--- src/rtl/seg_scan_decoder.sv ---
// Capture side of a multiplexed 8-digit seven-segment scan: rebuilds digit values and dp pointer.
// Optional SEG_SCAN_DOUBLE_CHECK_EN: only publish a frame that matches the previous completed frame.
module seg_scan_decoder #(
  parameter int unsigned SETTLE_CYCLES  = 16,
  parameter int unsigned TIMEOUT_CYCLES = 100000
) (
  input  logic        clk_i,
  input  logic        rst_i,
  input  logic [7:0]  anode_i,
  input  logic [7:0]  cathode_i,
  output logic [31:0] digits_o,
  output logic [7:0]  digit_err_o,
  output logic [2:0]  ptr_o,
  output logic        ptr_valid_o,
  output logic        frame_valid_o,
  output logic        scan_lost_o
);

  localparam int unsigned SW = $clog2(SETTLE_CYCLES);
  localparam int unsigned TW = $clog2(TIMEOUT_CYCLES + 1);
  localparam logic [SW-1:0] SETTLE_LAST = SW'(SETTLE_CYCLES - 1);
  localparam logic [SW-1:0] SETTLE_PRE  = SW'(SETTLE_CYCLES - 2);
  localparam logic [TW-1:0] TO_MAX      = TW'(TIMEOUT_CYCLES);
  localparam logic [TW-1:0] TO_PRE      = TW'(TIMEOUT_CYCLES - 1);

  logic [7:0]    anode_prev_q, anode_prev_d;
  logic [7:0]    cathode_prev_q, cathode_prev_d;
  logic [SW-1:0] settle_q, settle_d;
  logic [TW-1:0] to_q, to_d;
  logic [7:0]    mask_q, mask_d;
  logic [31:0]   stage_dig_q, stage_dig_d;
  logic [7:0]    stage_err_q, stage_err_d;
  logic [7:0]    stage_dp_q, stage_dp_d;
  logic [31:0]   digits_q, digits_d;
  logic [7:0]    err_q, err_d;
  logic [2:0]    ptr_q, ptr_d;
  logic          ptr_valid_q, ptr_valid_d;
  logic          frame_valid_q, frame_valid_d;
  logic          scan_lost_q, scan_lost_d;
`ifdef SEG_SCAN_DOUBLE_CHECK_EN
  logic [31:0]   ref_dig_q, ref_dig_d;
  logic [7:0]    ref_err_q, ref_err_d;
  logic [7:0]    ref_dp_q, ref_dp_d;
  logic          ref_valid_q, ref_valid_d;
`endif

  logic [7:0] sel;
  logic       slot_valid;
  logic [2:0] slot_idx;
  logic       capture;
  logic       timeout_hit;
  logic       frame_done;
  logic       publish;
  logic [3:0] glyph_val;
  logic       glyph_err;
  logic [3:0] dp_cnt;
  logic [2:0] dp_idx;

  function automatic logic [4:0] decode_glyph(input logic [6:0] seg);
    logic [4:0] r;
    case (seg)
      7'h3F: r = 5'h00;
      7'h06: r = 5'h01;
      7'h5B: r = 5'h02;
      7'h4F: r = 5'h03;
      7'h66: r = 5'h04;
      7'h6D: r = 5'h05;
      7'h7D: r = 5'h06;
      7'h07: r = 5'h07;
      7'h7F: r = 5'h08;
      7'h6F: r = 5'h09;
      7'h77: r = 5'h0A;
      7'h7C: r = 5'h0B;
      7'h39: r = 5'h0C;
      7'h5E: r = 5'h0D;
      7'h79: r = 5'h0E;
      7'h71: r = 5'h0F;
      default: r = 5'h10;
    endcase
    return r;
  endfunction

  always_comb begin
    sel        = ~anode_i;
    slot_valid = (sel != 8'h00) && ((sel & (sel - 8'h01)) == 8'h00);
    slot_idx   = '0;
    for (int unsigned i = 0; i < 8; i++) begin
      if (sel[i]) slot_idx = 3'(i);
    end
    {glyph_err, glyph_val} = decode_glyph(~cathode_i[6:0]);

    anode_prev_d   = anode_i;
    cathode_prev_d = cathode_i;

    // Counter parks at SETTLE_LAST so a long dwell captures only once.
    settle_d = '0;
    capture  = 1'b0;
    if (slot_valid && (anode_i == anode_prev_q) && (cathode_i == cathode_prev_q)) begin
      settle_d = (settle_q == SETTLE_LAST) ? settle_q : settle_q + 1'b1;
      capture  = (settle_q == SETTLE_PRE);
    end

    timeout_hit = !capture && (to_q == TO_PRE);
    if (capture)             to_d = '0;
    else if (to_q == TO_MAX) to_d = to_q;
    else                     to_d = to_q + 1'b1;

    if (capture)          scan_lost_d = 1'b0;
    else if (timeout_hit) scan_lost_d = 1'b1;
    else                  scan_lost_d = scan_lost_q;

    frame_done  = (mask_q == 8'hFF);
    stage_dig_d = stage_dig_q;
    stage_err_d = stage_err_q;
    stage_dp_d  = stage_dp_q;
    mask_d      = (frame_done || timeout_hit) ? 8'h00 : mask_q;
    if (capture) begin
      stage_dig_d[4*slot_idx +: 4] = glyph_val;
      stage_err_d[slot_idx]        = glyph_err;
      stage_dp_d[slot_idx]         = ~cathode_i[7];
      mask_d[slot_idx]             = 1'b1;
    end

    dp_cnt = '0;
    dp_idx = '0;
    for (int unsigned i = 0; i < 8; i++) begin
      if (stage_dp_q[i]) begin
        dp_cnt = dp_cnt + 1'b1;
        dp_idx = 3'(i);
      end
    end

`ifdef SEG_SCAN_DOUBLE_CHECK_EN
    // Every completed frame becomes the new reference, matching or not.
    publish     = frame_done && ref_valid_q && (stage_dig_q == ref_dig_q) &&
                  (stage_err_q == ref_err_q) && (stage_dp_q == ref_dp_q);
    ref_dig_d   = frame_done ? stage_dig_q : ref_dig_q;
    ref_err_d   = frame_done ? stage_err_q : ref_err_q;
    ref_dp_d    = frame_done ? stage_dp_q  : ref_dp_q;
    ref_valid_d = timeout_hit ? 1'b0 : (ref_valid_q | frame_done);
`else
    publish = frame_done;
`endif

    digits_d      = digits_q;
    err_d         = err_q;
    ptr_d         = ptr_q;
    ptr_valid_d   = ptr_valid_q;
    frame_valid_d = 1'b0;
    if (publish) begin
      digits_d      = stage_dig_q;
      err_d         = stage_err_q;
      ptr_valid_d   = (dp_cnt == 4'd1);
      ptr_d         = (dp_cnt == 4'd1) ? dp_idx : ptr_q;
      frame_valid_d = 1'b1;
    end
  end

  always_ff @(posedge clk_i) begin
    if (rst_i) begin
      anode_prev_q   <= '1;
      cathode_prev_q <= '1;
      settle_q       <= '0;
      to_q           <= '0;
      mask_q         <= '0;
      stage_dig_q    <= '0;
      stage_err_q    <= '0;
      stage_dp_q     <= '0;
      digits_q       <= '0;
      err_q          <= '0;
      ptr_q          <= '0;
      ptr_valid_q    <= 1'b0;
      frame_valid_q  <= 1'b0;
      scan_lost_q    <= 1'b0;
`ifdef SEG_SCAN_DOUBLE_CHECK_EN
      ref_dig_q      <= '0;
      ref_err_q      <= '0;
      ref_dp_q       <= '0;
      ref_valid_q    <= 1'b0;
`endif
    end else begin
      anode_prev_q   <= anode_prev_d;
      cathode_prev_q <= cathode_prev_d;
      settle_q       <= settle_d;
      to_q           <= to_d;
      mask_q         <= mask_d;
      stage_dig_q    <= stage_dig_d;
      stage_err_q    <= stage_err_d;
      stage_dp_q     <= stage_dp_d;
      digits_q       <= digits_d;
      err_q          <= err_d;
      ptr_q          <= ptr_d;
      ptr_valid_q    <= ptr_valid_d;
      frame_valid_q  <= frame_valid_d;
      scan_lost_q    <= scan_lost_d;
`ifdef SEG_SCAN_DOUBLE_CHECK_EN
      ref_dig_q      <= ref_dig_d;
      ref_err_q      <= ref_err_d;
      ref_dp_q       <= ref_dp_d;
      ref_valid_q    <= ref_valid_d;
`endif
    end
  end

  assign digits_o      = digits_q;
  assign digit_err_o   = err_q;
  assign ptr_o         = ptr_q;
  assign ptr_valid_o   = ptr_valid_q;
  assign frame_valid_o = frame_valid_q;
  assign scan_lost_o   = scan_lost_q;

endmodule

--- config.mk ---
export PLATFORM = ihp-sg13g2
export DESIGN_NAME = seg_scan_decoder
export DESIGN_NICKNAME = d
export VERILOG_FILES = /design/src/rtl/seg_scan_decoder.sv
export SDC_FILE = /design/constraint.sdc
export NUM_CORES = 1
export LEC_CHECK = 0
export ABC_CLOCK_PERIOD_IN_PS = 1450
export BUFFER_PORTS_ARGS = -buffer_cell sg13g2_buf_2
export CAP_MARGIN = 25
export CORE_ASPECT_RATIO = 1.2
export CORE_UTILIZATION = 54
export CTS_CLUSTER_SIZE = 8
export DETAILED_ROUTE_END_ITERATION = 8
export HOLD_SLACK_MARGIN = 0.05
export PLACE_DENSITY = 0.79
export SLEW_MARGIN = 20
export SYNTH_ARGS = -nofsm -noshare
export SYNTH_HDL_FRONTEND = slang
export SYNTH_SLANG_ARGS = --single-unit
--- constraint.sdc ---
create_clock -name clk_i -period 1.45 [get_ports clk_i]
set_clock_uncertainty 0.2 [all_clocks]
set_input_delay 0 -clock clk_i [delete_from_list [all_inputs] [get_ports clk_i]]
set_output_delay 0 -clock clk_i [all_outputs]
set_load 0.005 [all_outputs]
; Word-level counts from Yosys, hierarchy flattened
; Index checks and enable logic that the tools add are counted.
[totals]
ff_bits = 139
latch_bits = 0
ram_bits = 0
romBits = 0
inputBits = 18
out_inout_bits = 46
word_cells = 103
mem_count = 0
[op_classes]
add_sub_neg = 11
mul = 0
div = 0
n_lt_le_gt_ge = 2
eq_ne = 24
shift = 2
n_mux = 32
bitwise = 6
n_reduce_logical = 12
[op_table]
columns = operator, count
row1 = 7-bit == test (second input constant), 12
row2 = 5-bit one-hot mux with 16 select lines, 1
row3 = 3-bit two-way mux, 12
row4 = 17-bit == test (second input constant), 2
row5 = 5-bit negation with 34-bit output, 1
row6 = 4-bit by 34-bit variable shift with 32-bit output (first input constant), 1
row7 = 4-bit by 34-bit variable part select with 32-bit output, 1
row8 = 4-bit by 1-bit adder with 4-bit output (second input constant), 8
row9 = 32-bit bitwise mux, 1
row10 = 4-bit two-way mux, 7
row11 = 17-bit by 1-bit adder with 17-bit output (second input constant), 1
row12 = 8-bit bitwise mux, 2
row13 = 8-bit == test, 2
row14 = 8-bit two-way mux, 2
row15 = 7-bit by 3-bit == test with 1-bit output (second input constant), 2
row16 = 7-bit by 6-bit == test with 1-bit output (second input constant), 2
row17 = 8-bit AND, 1
row18 = 4-bit == test (second input constant), 2
row19 = 8-bit == test (second input constant), 1
row20 = 8-bit zero test, 1
row21 = 8-bit inverter, 1
row22 = 8-bit bitwise OR, 1
row23 = 8-bit nonzero test, 1
row24 = 8-bit by 1-bit subtractor with 8-bit output (second input constant), 1
row25 = 12 further kinds, 23

; Logic depth before layout (Yosys ltp)
; Gate-level depths: netlist (run 1).
[logic_depth]
depth_word = 17
ltp_mapped = 10
mapped_depth_nobuf = 6

; Worst setup path after synthesis (run 1)
; OpenSTA, ideal clock, no wires.
[synth_timing]
path_type = register to register
from = register stage_dp_q[3]
to = register ptr_q[2], in the netlist ptr_o[2]
setup_time_ns = 0.132
t_arrival_ns = 1.157
t_required_ns = 1.118
slack_ns = -0.038
stages_incl_launch_ff = 8
path_buffers = 1
synth_period_minus_slack_ns = 1.488
cell_sequence = dfrbpq_1 buf_1 xnor2_1 xnor2_1 mux2_1 nor4_2 or2_1 a221oi_1
[synth_via]
elab_chain_cells = 11
word_cells_on_any_way = 16
classes_between = add/sub (4) / eq/ne (1) / mux (10) / reduce/logical (1)
[synth_lines]
columns = element, line
row1 = "start, declared", 33  ; logic [7:0] stage_dp_q, stage_dp_d;
row2 = "start signal, assigned", 189  ; stage_dp_q <= stage_dp_d;
row3 = 4-bit two-way mux, 127  ; if (stage_dp_q[i]) begin
row4 = 4-bit by 1-bit adder with 4-bit output, 128  ; dp_cnt = dp_cnt + 1'b1;
row5 = 4-bit two-way mux, 127
row6 = 4-bit by 1-bit adder with 4-bit output, 128
row7 = 4-bit two-way mux, 127
row8 = 4-bit by 1-bit adder with 4-bit output, 128
row9 = 4-bit two-way mux, 127
row10 = 4-bit by 1-bit adder with 4-bit output, 128
row11 = 4-bit two-way mux, 127
row12 = 4-bit by 1-bit == test with 1-bit output, 154  ; ptr_d = (dp_cnt == 4'd1) ? dp_idx : ptr_q;
row13 = 2-bit AND reduction (no line), --
row14 = "end signal, assigned", 192  ; ptr_q <= ptr_d;
row15 = "end, declared", 36  ; logic [2:0] ptr_q, ptr_d;
; Several ways; a longest one is shown, not always the timed one.
; A chain may end at the register's enable or synchronous reset.

; Final worst setup path (run 1)
[layout_timing]
from = register cathode_prev_q[4]
to = register stage_err_q[5]
[layout_via]
elab_chain_cells = 3
[layout_lines]
columns = element, line
row1 = "start, declared", 27  ; logic [7:0] cathode_prev_q, cathode_prev_d;
row2 = "start signal, assigned", 183  ; cathode_prev_q <= cathode_prev_d;
row3 = 8-bit == test, 98  ; if (slot_valid && (anode_i == anode_prev_q) && (cathode_i == cathode_prev_q)) begin
row4 = 1-bit logical AND, 98
row5 = 1-bit two-way mux, 98
row6 = "end signal, assigned", 188  ; stage_err_q <= stage_err_d;
row7 = "end, declared", 32  ; logic [7:0] stage_err_q, stage_err_d;
; No other way between the ends.

==> reports/qor.txt, run 1 <==
wire per inst: 21.0 um
unrepaired setup endpoints after global routing: true
max-fanout violation count: 1
Syn Inst Count: 750
GRT overflow: 0
GR Util All Layers: 8.99%
Top delay family on crit path: simple AND/OR/NAND/NOR gates
dpl hpwl: 16,900 um
I/O Buffers: 63
failing checks: max-fanout violations, negative setup slack
Final Net Count: 1,124
final wirelength: 23,400 um
GP Congestion: 0.501
Post-Place Cell Area: 14,800 um^2
top_reg_cell synth: dfrbpq_1
worst path arrival time: 1570 ps
ant diodes: 0
maximum vdd ir drop: 12,700 uV
Slew @ Worst Pin: 253 ps
post-synth cell types: 34
Post-DRT Antenna Nets: 0
Die W: 176 um
Tap Cells: 0
Max-Cap Viols: 0
CTS tree: built
placed cells: 1,009
DR vias: 5,839
CTS sink cnt: 139
slowest stage cell, crit path: nand4_1
Clock Tree Root: buf_8
post-route setup slack: -83.5 ps
count leader, synth: dfrbpq_1
status: complete, but fails checks
Initial Util: 55.0%
Fin Setup TNS: -2830 ps
Core Area: 23,400 um^2
critical-path cell list: xnor2_1, nand4_1, nor2_1, and3_2, buf_8, nand3_1, buf_4, mux2_1
Clock Latency Late Sink: 360 ps
vias per inst: 5.24
Worst Hold Depth: 9
hold slack: 51.5 ps
critical path capture point type: flip-flop
FMAX: 0.652 GHz
WP depth: 8
FF-to-FF End: stage_err_q[5]
first-pass GRT wire length: 38,000 um
R2R Setup Slk: -80 ps
CP Class: reg2reg
Final period util: 106%
FP Rows: 44
Buf/Inv on CP: 2
Pleak: 509 nW
Req. time, crit path: 1490 ps
Num CTS Buffers: 49
post-route core utilization: 73.5%
crit path time final: 1530 ps
CP startpoint kind: flip-flop
mapped cell area: 12,900 um^2
HP Class: in2reg
share of cells above drive strength 1: 15.2%
Die Ht: 204 um
clock-pin transition on the worst setup and hold timing paths: 30 ps
filler instances: 1,036
fin. max-slew vios: 0
Seq cells post-synth: 139
First-pass DRT Iterations: 7
hold_sp: anode_i[6]
DIE AREA: 35,900 um^2
Yosys top cell area share: 52.9%
final setup fails: 70
final hold vios: 0
worst-path maximum fanout: 8
top cells by area, synth: dfrbpq_1, mux2_1, nand2_1
Synth area leader: dfrbpq_1
CTS max path bufs: 3
Non-Filler Instances: 1,115
post-synthesis sequential area ratio: 52.9%
max incr delay on CP: 200 ps
r2r worst-path depth: 8
DRT iter0 DRCs: 367
synth cell count leaders: dfrbpq_1, nand2_1, a21oi_1
drt drc: 0
Syn. warnings: 1
Hold EP: settle_q[0]
H-Tree Depth: 5
Slew Limit Headroom: 89.9%
area delta synth->final: 33.6%
worst r2r src: cathode_prev_q[4]
fin area: 17,200 um^2
I/O pins: 64
initial antenna violation count: 0
pwr/cell area: 595 nW/um^2
vias in the first global route: 6,039
largest net degree at the start of global routing: 17
Syn Area/Cell: 17.2 um^2
[worst max-delay path by stage]
| stage | start | endpoint | slack, ps |
|---|---|---|---|
| after floorplan | stage_dp_q[3] | ptr_o[2] | -10 |
| after global placement | anode_prev_q[6] | stage_dig_q[29] | -70 |
| after detailed placement | cathode_prev_q[2] | to_q[7] | -110 |
| after CTS | cathode_prev_q[3] | stage_err_q[5] | -70 |
| after global routing | cathode_prev_q[0] | stage_err_q[5] | -170 |
| final | cathode_prev_q[4] | stage_err_q[5] | -80 |
[layout by cell type (no fill, tap or decap), drive strengths merged]
cell type and instances:
xnor2 19, or2 13, nand2b 9, nor2 56, and2 17, nor4 6
nor3 21, nand3 26, dfrbpq 139, nor2b 47, o21ai 26, tiehi 139
a221oi 5, xor2 14, a22oi 3, a21o 4, nand4 13, dlygate4sd3 38
or4 1, and3 6, nand2 105, inv 46, buf 240, and4 7
or3 3, mux2 51, a21oi 59, nand3b 2
[flip-flops by register name, summed over array words and instances (netlist names), 3 cells and up]
name and cells:
cathode_prev_q 8, stage_dp_q 8, digit_err_o 8, to_q 17
stage_err_q 8, settle_q 4, stage_dig_q 32, anode_prev_q 8
digits_o 32, mask_q 8, ptr_o 3
[repair_timing]
action                                  CTS  global route
setup buffers                             5             7
resized for setup                        13            11
pin swaps                                14            17
endpoints found under the setup margin   74           118
gates cloned                              0             0
endpoints found under the hold margin   107             0
hold buffers                             38             0
[power by group]
group | internal, mW | switching, mW
combinational | 0.165 | 0.207
sequential | 5.19 | 0.00758
clock | 3.29 | 1.37
[per-layer routing]
layer	part of all wire (%)	global-route usage (%)	wire length [um]	vias up
Metal5	0.16	0	37	-
Metal4	2.9	0.0624	679	2
Metal3	40	12.9	9280	124
Metal2	57	24.3	13400	2528
Metal1	-	-	-	3185
[tightest hold or removal path, delay by kind of cell]
kind | cells | cell delay [ps]
xor+xnor | 1 | 70
buf+inv | 4 | 340
simple gates | 3 | 140
compound gates | 1 | 30
[metrics by stage]
| stage | setup slack [ps] | power, mW |
|---|---|---|
| 4_1_cts | -72.2 | 10.2 |
| 3_5_place_dp | -106 | 5.53 |
| 3_3_place_gp | -65.1 | 5.53 |
| 2_1_floorplan | -10.2 | 5.44 |
| 5_1_grt | -168 | 10.5 |
| 6_report | -83.5 | 10.2 |
[cell type report]
class | instances | area, um^2 | share of cell area (%)
flip-flops and latches | 139 | 6810 | 39.6
multi-input cells | 513 | 5240 | 30.5
repair buffers | 229 | 2380 | 13.8
clock buffers | 49 | 1500 | 8.75
tie cells | 139 | 1010 | 5.87
inverters | 35 | 196 | 1.14
clock inverters | 11 | 59.9 | 0.348
[cells by family (layout without fill, tap and decap cells)]
| group | count (synthesis) | in the layout | share of synthesized area (%) |
|---|---|---|---|
| and+or+nand+nor | 332 | 332 | 22.1 |
| other | 1 | 139 | 0.0564 |
| buffers and inverters | 97 | 324 | 6.79 |
| AOI/OAI and AO/OA | 97 | 97 | 7.20 |
| xor gates and xnor gates | 33 | 33 | 3.72 |
| DFF | 139 | 139 | 52.9 |
| muxes | 51 | 51 | 7.19 |
(Power assumes the default switching activity.)
==> run 2, diff against run 1 <==
- PLACE_DENSITY: 0.79 -> default
- PLACE_DENSITY_LB_ADDON: default -> 0.2
==> run 2 against run 1 <==
The run ends with negative hold slack, max-fanout violations, negative setup slack unresolved. Sequential share of layout area about the same. Routed wire length rose by 6.8%. Cell count down 0.45%. Via count grew 3.8%. Sequential power is essentially flat. Global-route usage up 0.30 points. Critical endpoint is now stage_dig_q[27]. Largest power group unchanged. Highest routed layer is now Metal4.
==> reports/qor.txt, run 2 (same netlist as run 1, synthesis figures left out) <==
FMAX: 0.639 GHz (-2.1%)
ant diodes: 0 (unchanged)
GRT overflow: 0 (unchanged)
CP startpoint kind: primary input
Worst Hold Depth: 5 (-4)
Tap Cells: 0 (unchanged)
CP Class: in2reg
unrepaired setup endpoints after global routing: true
first-pass GRT wire length: 39,100 um (+3.0%)
commonest non-fill, non-tap cell in the layout: tiehi
r2r worst-path depth: 8 (unchanged)
drt drc: 0 (unchanged)
area delta synth->final: 33.8%
FF-to-FF End: stage_dig_q[19]
Post-Place Cell Area: 14,800 um^2 (-0.34%)
Die W: 176 um (unchanged)
hold slack: -99.9 ps (-151 ps)
crit-path most repeated cell: buf_1
Post-DRT Antenna Nets: 0 (unchanged)
I/O pins: 64 (unchanged)
wire per inst: 22.5 um (+7.2%)
largest net degree at the start of global routing: 17 (unchanged)
failing checks: negative hold slack, max-fanout violations, negative setup slack
R2R Setup Slk: -90 ps (about the same)
First-pass DRT Iterations: 5 (-2)
H-Tree Depth: 5 (unchanged)
post-route setup slack: -116 ps (-32.3 ps)
GP Congestion: 0.497 (-0.70%)
Hold EP: mask_q[3]
share of cells above drive strength 1: 17.8% (+2.6 points)
CTS tree: built
dpl hpwl: 18,000 um (+6.4%)
final hold vios: 10 (+10)
Final period util: 108% (+2.2 points)
Fin Setup TNS: -5080 ps (-2240 ps)
Clock Tree Root: buf_8
crit path time final: 1570 ps (+32.3 ps)
HP Class: in2reg
GR Util All Layers: 9.29% (+0.30 points)
DR vias: 6,061 (+3.8%)
Clock Latency Late Sink: 360 ps (about the same)
Die Ht: 204 um (unchanged)
clock-pin transition on the worst setup and hold timing paths: 20 ps (about the same)
Core Area: 23,400 um^2 (unchanged)
DIE AREA: 35,900 um^2 (unchanged)
FP Rows: 44 (unchanged)
final setup fails: 78 (+11%)
hold_sp: anode_i[3]
worst-path maximum fanout: 7 (-1)
vias per inst: 5.46 (+4.3%)
post-route core utilization: 73.7% (+0.12 points)
vias in the first global route: 6,113 (+1.2%)
fin area: 17,200 um^2 (+0.17%)
critical-path cell list: buf_2, dlygate4sd3_1, nand3_1, buf_1, o21ai_1, a22oi_1, and2_2, buf_1, nand4_1, buf_4, mux2_1
Pleak: 513 nW (+0.81%)
worst r2r src: anode_prev_q[5]
DRT iter0 DRCs: 430 (+17%)
Req. time, crit path: 1490 ps (about the same)
Slew Limit Headroom: 89.2% (-0.73 points)
status: complete, but fails checks
worst path arrival time: 1610 ps (+40 ps)
max-fanout violation count: 1 (unchanged)
critical path capture point type: flip-flop
CTS sink cnt: 139 (unchanged)
CTS max path bufs: 3 (unchanged)
Max-Cap Viols: 0 (unchanged)
slowest stage cell, crit path: dlygate4sd3_1
I/O Buffers: 63 (unchanged)
maximum vdd ir drop: 16,000 uV (+26%)
initial antenna violation count: 0 (unchanged)
most frequent cells in the layout: tiehi, dfrbpq_1, nand2_1
Initial Util: 55.0% (unchanged)
pre-CTS WS: -99.5 ps (+6.55 ps)
Num CTS Buffers: 49 (unchanged)
max incr delay on CP: 450 ps (+250 ps)
Slew @ Worst Pin: 271 ps (+18.3 ps)
Final Net Count: 1,119 (-0.44%)
pwr/cell area: 594 nW/um^2 (about the same)
fin. max-slew vios: 0 (unchanged)
final wirelength: 25,000 um (+6.8%)
[run 2: cell types whose count changed in the layout (fill, tap and decap cells not counted), sizes merged]
| cell | change |
|---|---|
| dlygate4sd3 | -8 |
| dlygate4sd2 | +1 |
| buf | +2 |
[run 2: worst max-delay path: cells and delay by family]
family                 cells  cell delay [ps]
buffers and inverters      5              870
AND/OR/NAND/NOR            3              370
AO/OA/AOI/OAI              2              210
multiplexers               1              150
[run 2: final cells by class]
cell class              count  area, um^2
inverters                  35         194
repair buffers            224        2310
flip-flops and latches    139        6820
tie cells                 139        1010
fillers                  1023        6160
clock buffers              49        1500
multi-input cells         513        5330
clock inverters            11        59.9
[run 2: layer usage]
layer   track usage (%)  up-vias  routed length (um)
Metal1                -     3171                   -
Metal2             25.7     2740               14400
Metal3             12.8      150                9810
Metal4           0.0749        0                 782
Metal5                0        -                   0
[run 2: worst max-delay path by stage]
stage / startpoint / cells after the start / to
after floorplan: stage_dp_q[3] / 7 / ptr_o[2]
after detailed placement: cathode_prev_q[1] / 8 / to_q[2]
after global placement: cathode_prev_q[2] / 7 / stage_dig_q[28]
after CTS: anode_prev_q[3] / 8 / stage_dig_q[19]
after global routing: cathode_prev_q[1] / 7 / stage_dig_q[29]
final: anode_i[2] / 11 / stage_dig_q[27]
[run 2: timing repair]
action / CTS / global route
hold buffers: 30 / 1
endpoints found under the hold margin: 104 / 33
setup buffers: 5 / 6
endpoints found under the setup margin: 79 / 97
resized for setup: 20 / 37
pin swaps: 22 / 32
[run 2: power breakdown]
| group | switching (mW) | total (mW) | internal, mW |
|---|---|---|---|
| registers | 0.00709 | 5.20 | 5.19 |
| logic | 0.212 | 0.365 | 0.153 |
| clock network | 1.39 | 4.67 | 3.29 |
[run 2: per-stage QoR]
stage          total power, mW  std cells
2_1_floorplan             5.44        888
3_3_place_gp              5.51       1008
3_5_place_dp              5.52       1008
4_1_cts                   10.3       1103
5_1_grt                   10.5       1110
6_report                  10.2       1110
==> run 3, diff against run 2 <==
- RECOVER_POWER: default -> 100
==> run 3 against run 2 <==
The run still ends with negative hold slack, max-fanout violations, negative setup slack unresolved. Sequential cell count unchanged. Power about the same. Non-clock buffer count unchanged. First-iteration DRC count decreased by 6.7%. Register-to-register slack barely moved. Critical path type unchanged. Hold slack gained 4.9 ps. Combinational power about the same. Final area fell by 0.65%. Via count shrank 0.28%. Largest power group unchanged.
==> reports/qor.txt, run 3 (same netlist as run 1, synthesis figures left out) <==
switching power: 1.61 mW (+0.29%)
final hold vios: 11 (+1)
critical-path cell list: buf_2, dlygate4sd3_1, nand3_1, buf_1, o21ai_1, a22oi_1, and2_2, buf_1, nand4_1, buf_4, mux2_1
Metal3 wire len: 9670 um (-1.4%)
part of the power in combinational logic: 3.5% (about the same)
Slew @ Worst Pin: 278 ps (+7.18 ps)
Buf/Inv on CP: 5 (unchanged)
worst-path maximum fanout: 7 (unchanged)
GR Util All Layers: 9.29% (unchanged)
critical path capture point type: flip-flop
fin. max-slew vios: 0 (unchanged)
vias per inst: 5.45 (-0.28%)
initial antenna violation count: 0 (unchanged)
WP depth: 11 (unchanged)
vias in the first global route: 6,113 (unchanged)
DRT iter0 DRCs: 401 (-6.7%)
GRT overflow: 0 (unchanged)
Die W: 176 um (unchanged)
Core Area: 23,400 um^2 (unchanged)
pwr/cell area: 598 nW/um^2 (+0.69%)
maximum vdd ir drop: 16,000 uV (about the same)
Max-Cap Viols: 0 (unchanged)
Slew Limit Headroom: 88.9% (-0.29 points)
I/O Buffers: 63 (unchanged)
most frequent cells in the layout: tiehi, buf_1, dfrbpq_1
hold_sp: anode_i[3]
CP Class: in2reg
R2R Setup Slk: -90 ps (about the same)
FMAX: 0.640 GHz (+0.25%)
power share of the clock group: 45.7% (about the same)
Tap Cells: 0 (unchanged)
Initial Util: 55.0% (unchanged)
Top delay family on crit path: buffers and inverters
HP Class: in2reg
DR vias: 6,044 (-0.28%)
Metal4 routed WL: 736 um (-5.9%)
CTS sink cnt: 139 (unchanged)
largest net degree at the start of global routing: 17 (unchanged)
unrepaired setup endpoints after global routing: true
switching share of power: 15.7% (+0.040 points)
wire per inst: 22.4 um (-0.41%)
Clock Tree Root: buf_8
Reg power frac: 50.8% (about the same)
r2r worst-path depth: 8 (unchanged)
Non-Filler Instances: 1,110 (unchanged)
worst r2r src: cathode_prev_q[5]
max-fanout violation count: 1 (unchanged)
hold slack: -94.9 ps (+4.92 ps)
Final Net Count: 1,119 (unchanged)
post-route setup slack: -112 ps (+3.92 ps)
first-pass GRT wire length: 39,100 um (unchanged)
Hold EP: mask_q[3]
Req. time, crit path: 1490 ps (about the same)
area delta synth->final: 33.0%
First-pass DRT Iterations: 5 (unchanged)
Die Ht: 204 um (unchanged)
H-Tree Depth: 5 (unchanged)
Metal2 Routed Length: 14,500 um (+0.57%)
ant diodes: 0 (unchanged)
FF-to-FF End: stage_dig_q[17]
max incr delay on CP: 450 ps (about the same)
placed cells: 1,008 (unchanged)
Final period util: 108% (-0.27 points)
Num CTS Buffers: 49 (unchanged)
crit-path most repeated cell: buf_1
worst path arrival time: 1600 ps (about the same)
pre-CTS WS: -99.5 ps (unchanged)
Clock Latency Late Sink: 360 ps (about the same)
Worst Hold Depth: 5 (unchanged)
drt drc: 0 (unchanged)
Post-DRT Antenna Nets: 0 (unchanged)
status: complete, but fails checks
final wirelength: 24,900 um (-0.41%)
final setup fails: 80 (+2.6%)
CTS max path bufs: 3 (unchanged)
CTS tree: built
slowest stage cell, crit path: dlygate4sd3_1
failing checks: negative hold slack, max-fanout violations, negative setup slack
FP Rows: 44 (unchanged)
dpl hpwl: 18,000 um (unchanged)
crit path time final: 1560 ps (-3.92 ps)
P_int: 8.63 mW (about the same)
GP Congestion: 0.497 (unchanged)
clock-pin transition on the worst setup and hold timing paths: 20 ps (about the same)
commonest non-fill, non-tap cell in the layout: tiehi
Pleak: 512 nW (-0.23%)
CP startpoint kind: primary input
I/O pins: 64 (unchanged)
DIE AREA: 35,900 um^2 (unchanged)
share of cells above drive strength 1: 13.1% (-4.8 points)
==> run 3: cell types whose count changed in the layout (fill, tap and decap cells not counted) <==
cell / change
buf_1: +50
buf_2: -49
buf_8: -1
dfrbpq_1: +1
dfrbpq_2: -1
inv_1: +1
inv_2: -1
nor2_1: +1
nor2_2: -1
==> run 3: layout make-up <==
cell class / count / area (um^2)
Clock inverter: 11 / 59.9
Tie cell: 139 / 1010
Inverter: 35 / 192
Fill cell: 1050 / 6280
Multi-Input combinational cell: 513 / 5330
Timing Repair Buffer: 224 / 2200
Sequential cell: 139 / 6810
Clock buffer: 49 / 1500
==> run 3: worst max path at each step <==
| stage | to | slack [ps] | startpoint |
|---|---|---|---|
| after floorplan | ptr_o[2] | -10 | stage_dp_q[3] |
| after global placement | stage_dig_q[28] | -90 | cathode_prev_q[2] |
| after detailed placement | to_q[2] | -100 | cathode_prev_q[1] |
| after CTS | stage_dig_q[19] | -90 | anode_prev_q[3] |
| after global routing | stage_dig_q[29] | -160 | cathode_prev_q[1] |
| final | stage_dig_q[27] | -110 | anode_i[2] |
==> run 3: worst min-delay path: stages <==
cell     delay [ps]
buf_2           110
nor3_1           70
nand3_1          80
buf_8           110
o21ai_1          60
==> run 3: metrics by stage <==
step | util (%) | hold slack [ps] | power [mW] | cell area, um^2 | TNS [ps]
6_report | 73.2 | -94.9 | 10.2 | 17100 | -4830
3_3_place_gp | 63.3 | -3.13 | 5.51 | 14800 | -3300
5_1_grt | 73.2 | -68.6 | 10.5 | 17100 | -11770
4_1_cts | 72.6 | -200 | 10.3 | 17000 | -2460
2_1_floorplan | - | -91.2 | 5.44 | 13900 | -10.2
3_5_place_dp | 63.3 | -0.602 | 5.52 | 14800 | -4790
==> run 3: timing repair <==
| action | CTS | global route |
|---|---|---|
| endpoints found under the hold margin | 104 | 33 |
| hold buffers | 30 | 1 |
| cloned | 0 | 0 |
| setup endpoints to repair | 79 | 97 |
| resized for setup | 20 | 37 |
| setup buffers | 5 | 6 |
| pin swaps | 22 | 32 |
==> run 3: power groups by stage <==
| stage | clock (mW) | sequential (mW) | combinational (mW) |
|---|---|---|---|
| 2_1_floorplan | 0 | 5.24 | 0.201 |
| 3_3_place_gp | 0 | 5.24 | 0.276 |
| 3_5_place_dp | 0 | 5.24 | 0.283 |
| 4_1_cts | 4.73 | 5.20 | 0.338 |
| 5_1_grt | 4.92 | 5.20 | 0.401 |
| 6_report | 4.68 | 5.20 | 0.364 |
==> run 3: layer usage <==
metal	part of all wire, %	vias to the layer above	global-route usage [%]
Metal3	39	143	12.8
Metal5	0	-	0
Metal1	-	3170	-
Metal4	3.0	0	0.0749
Metal2	58	2731	25.7
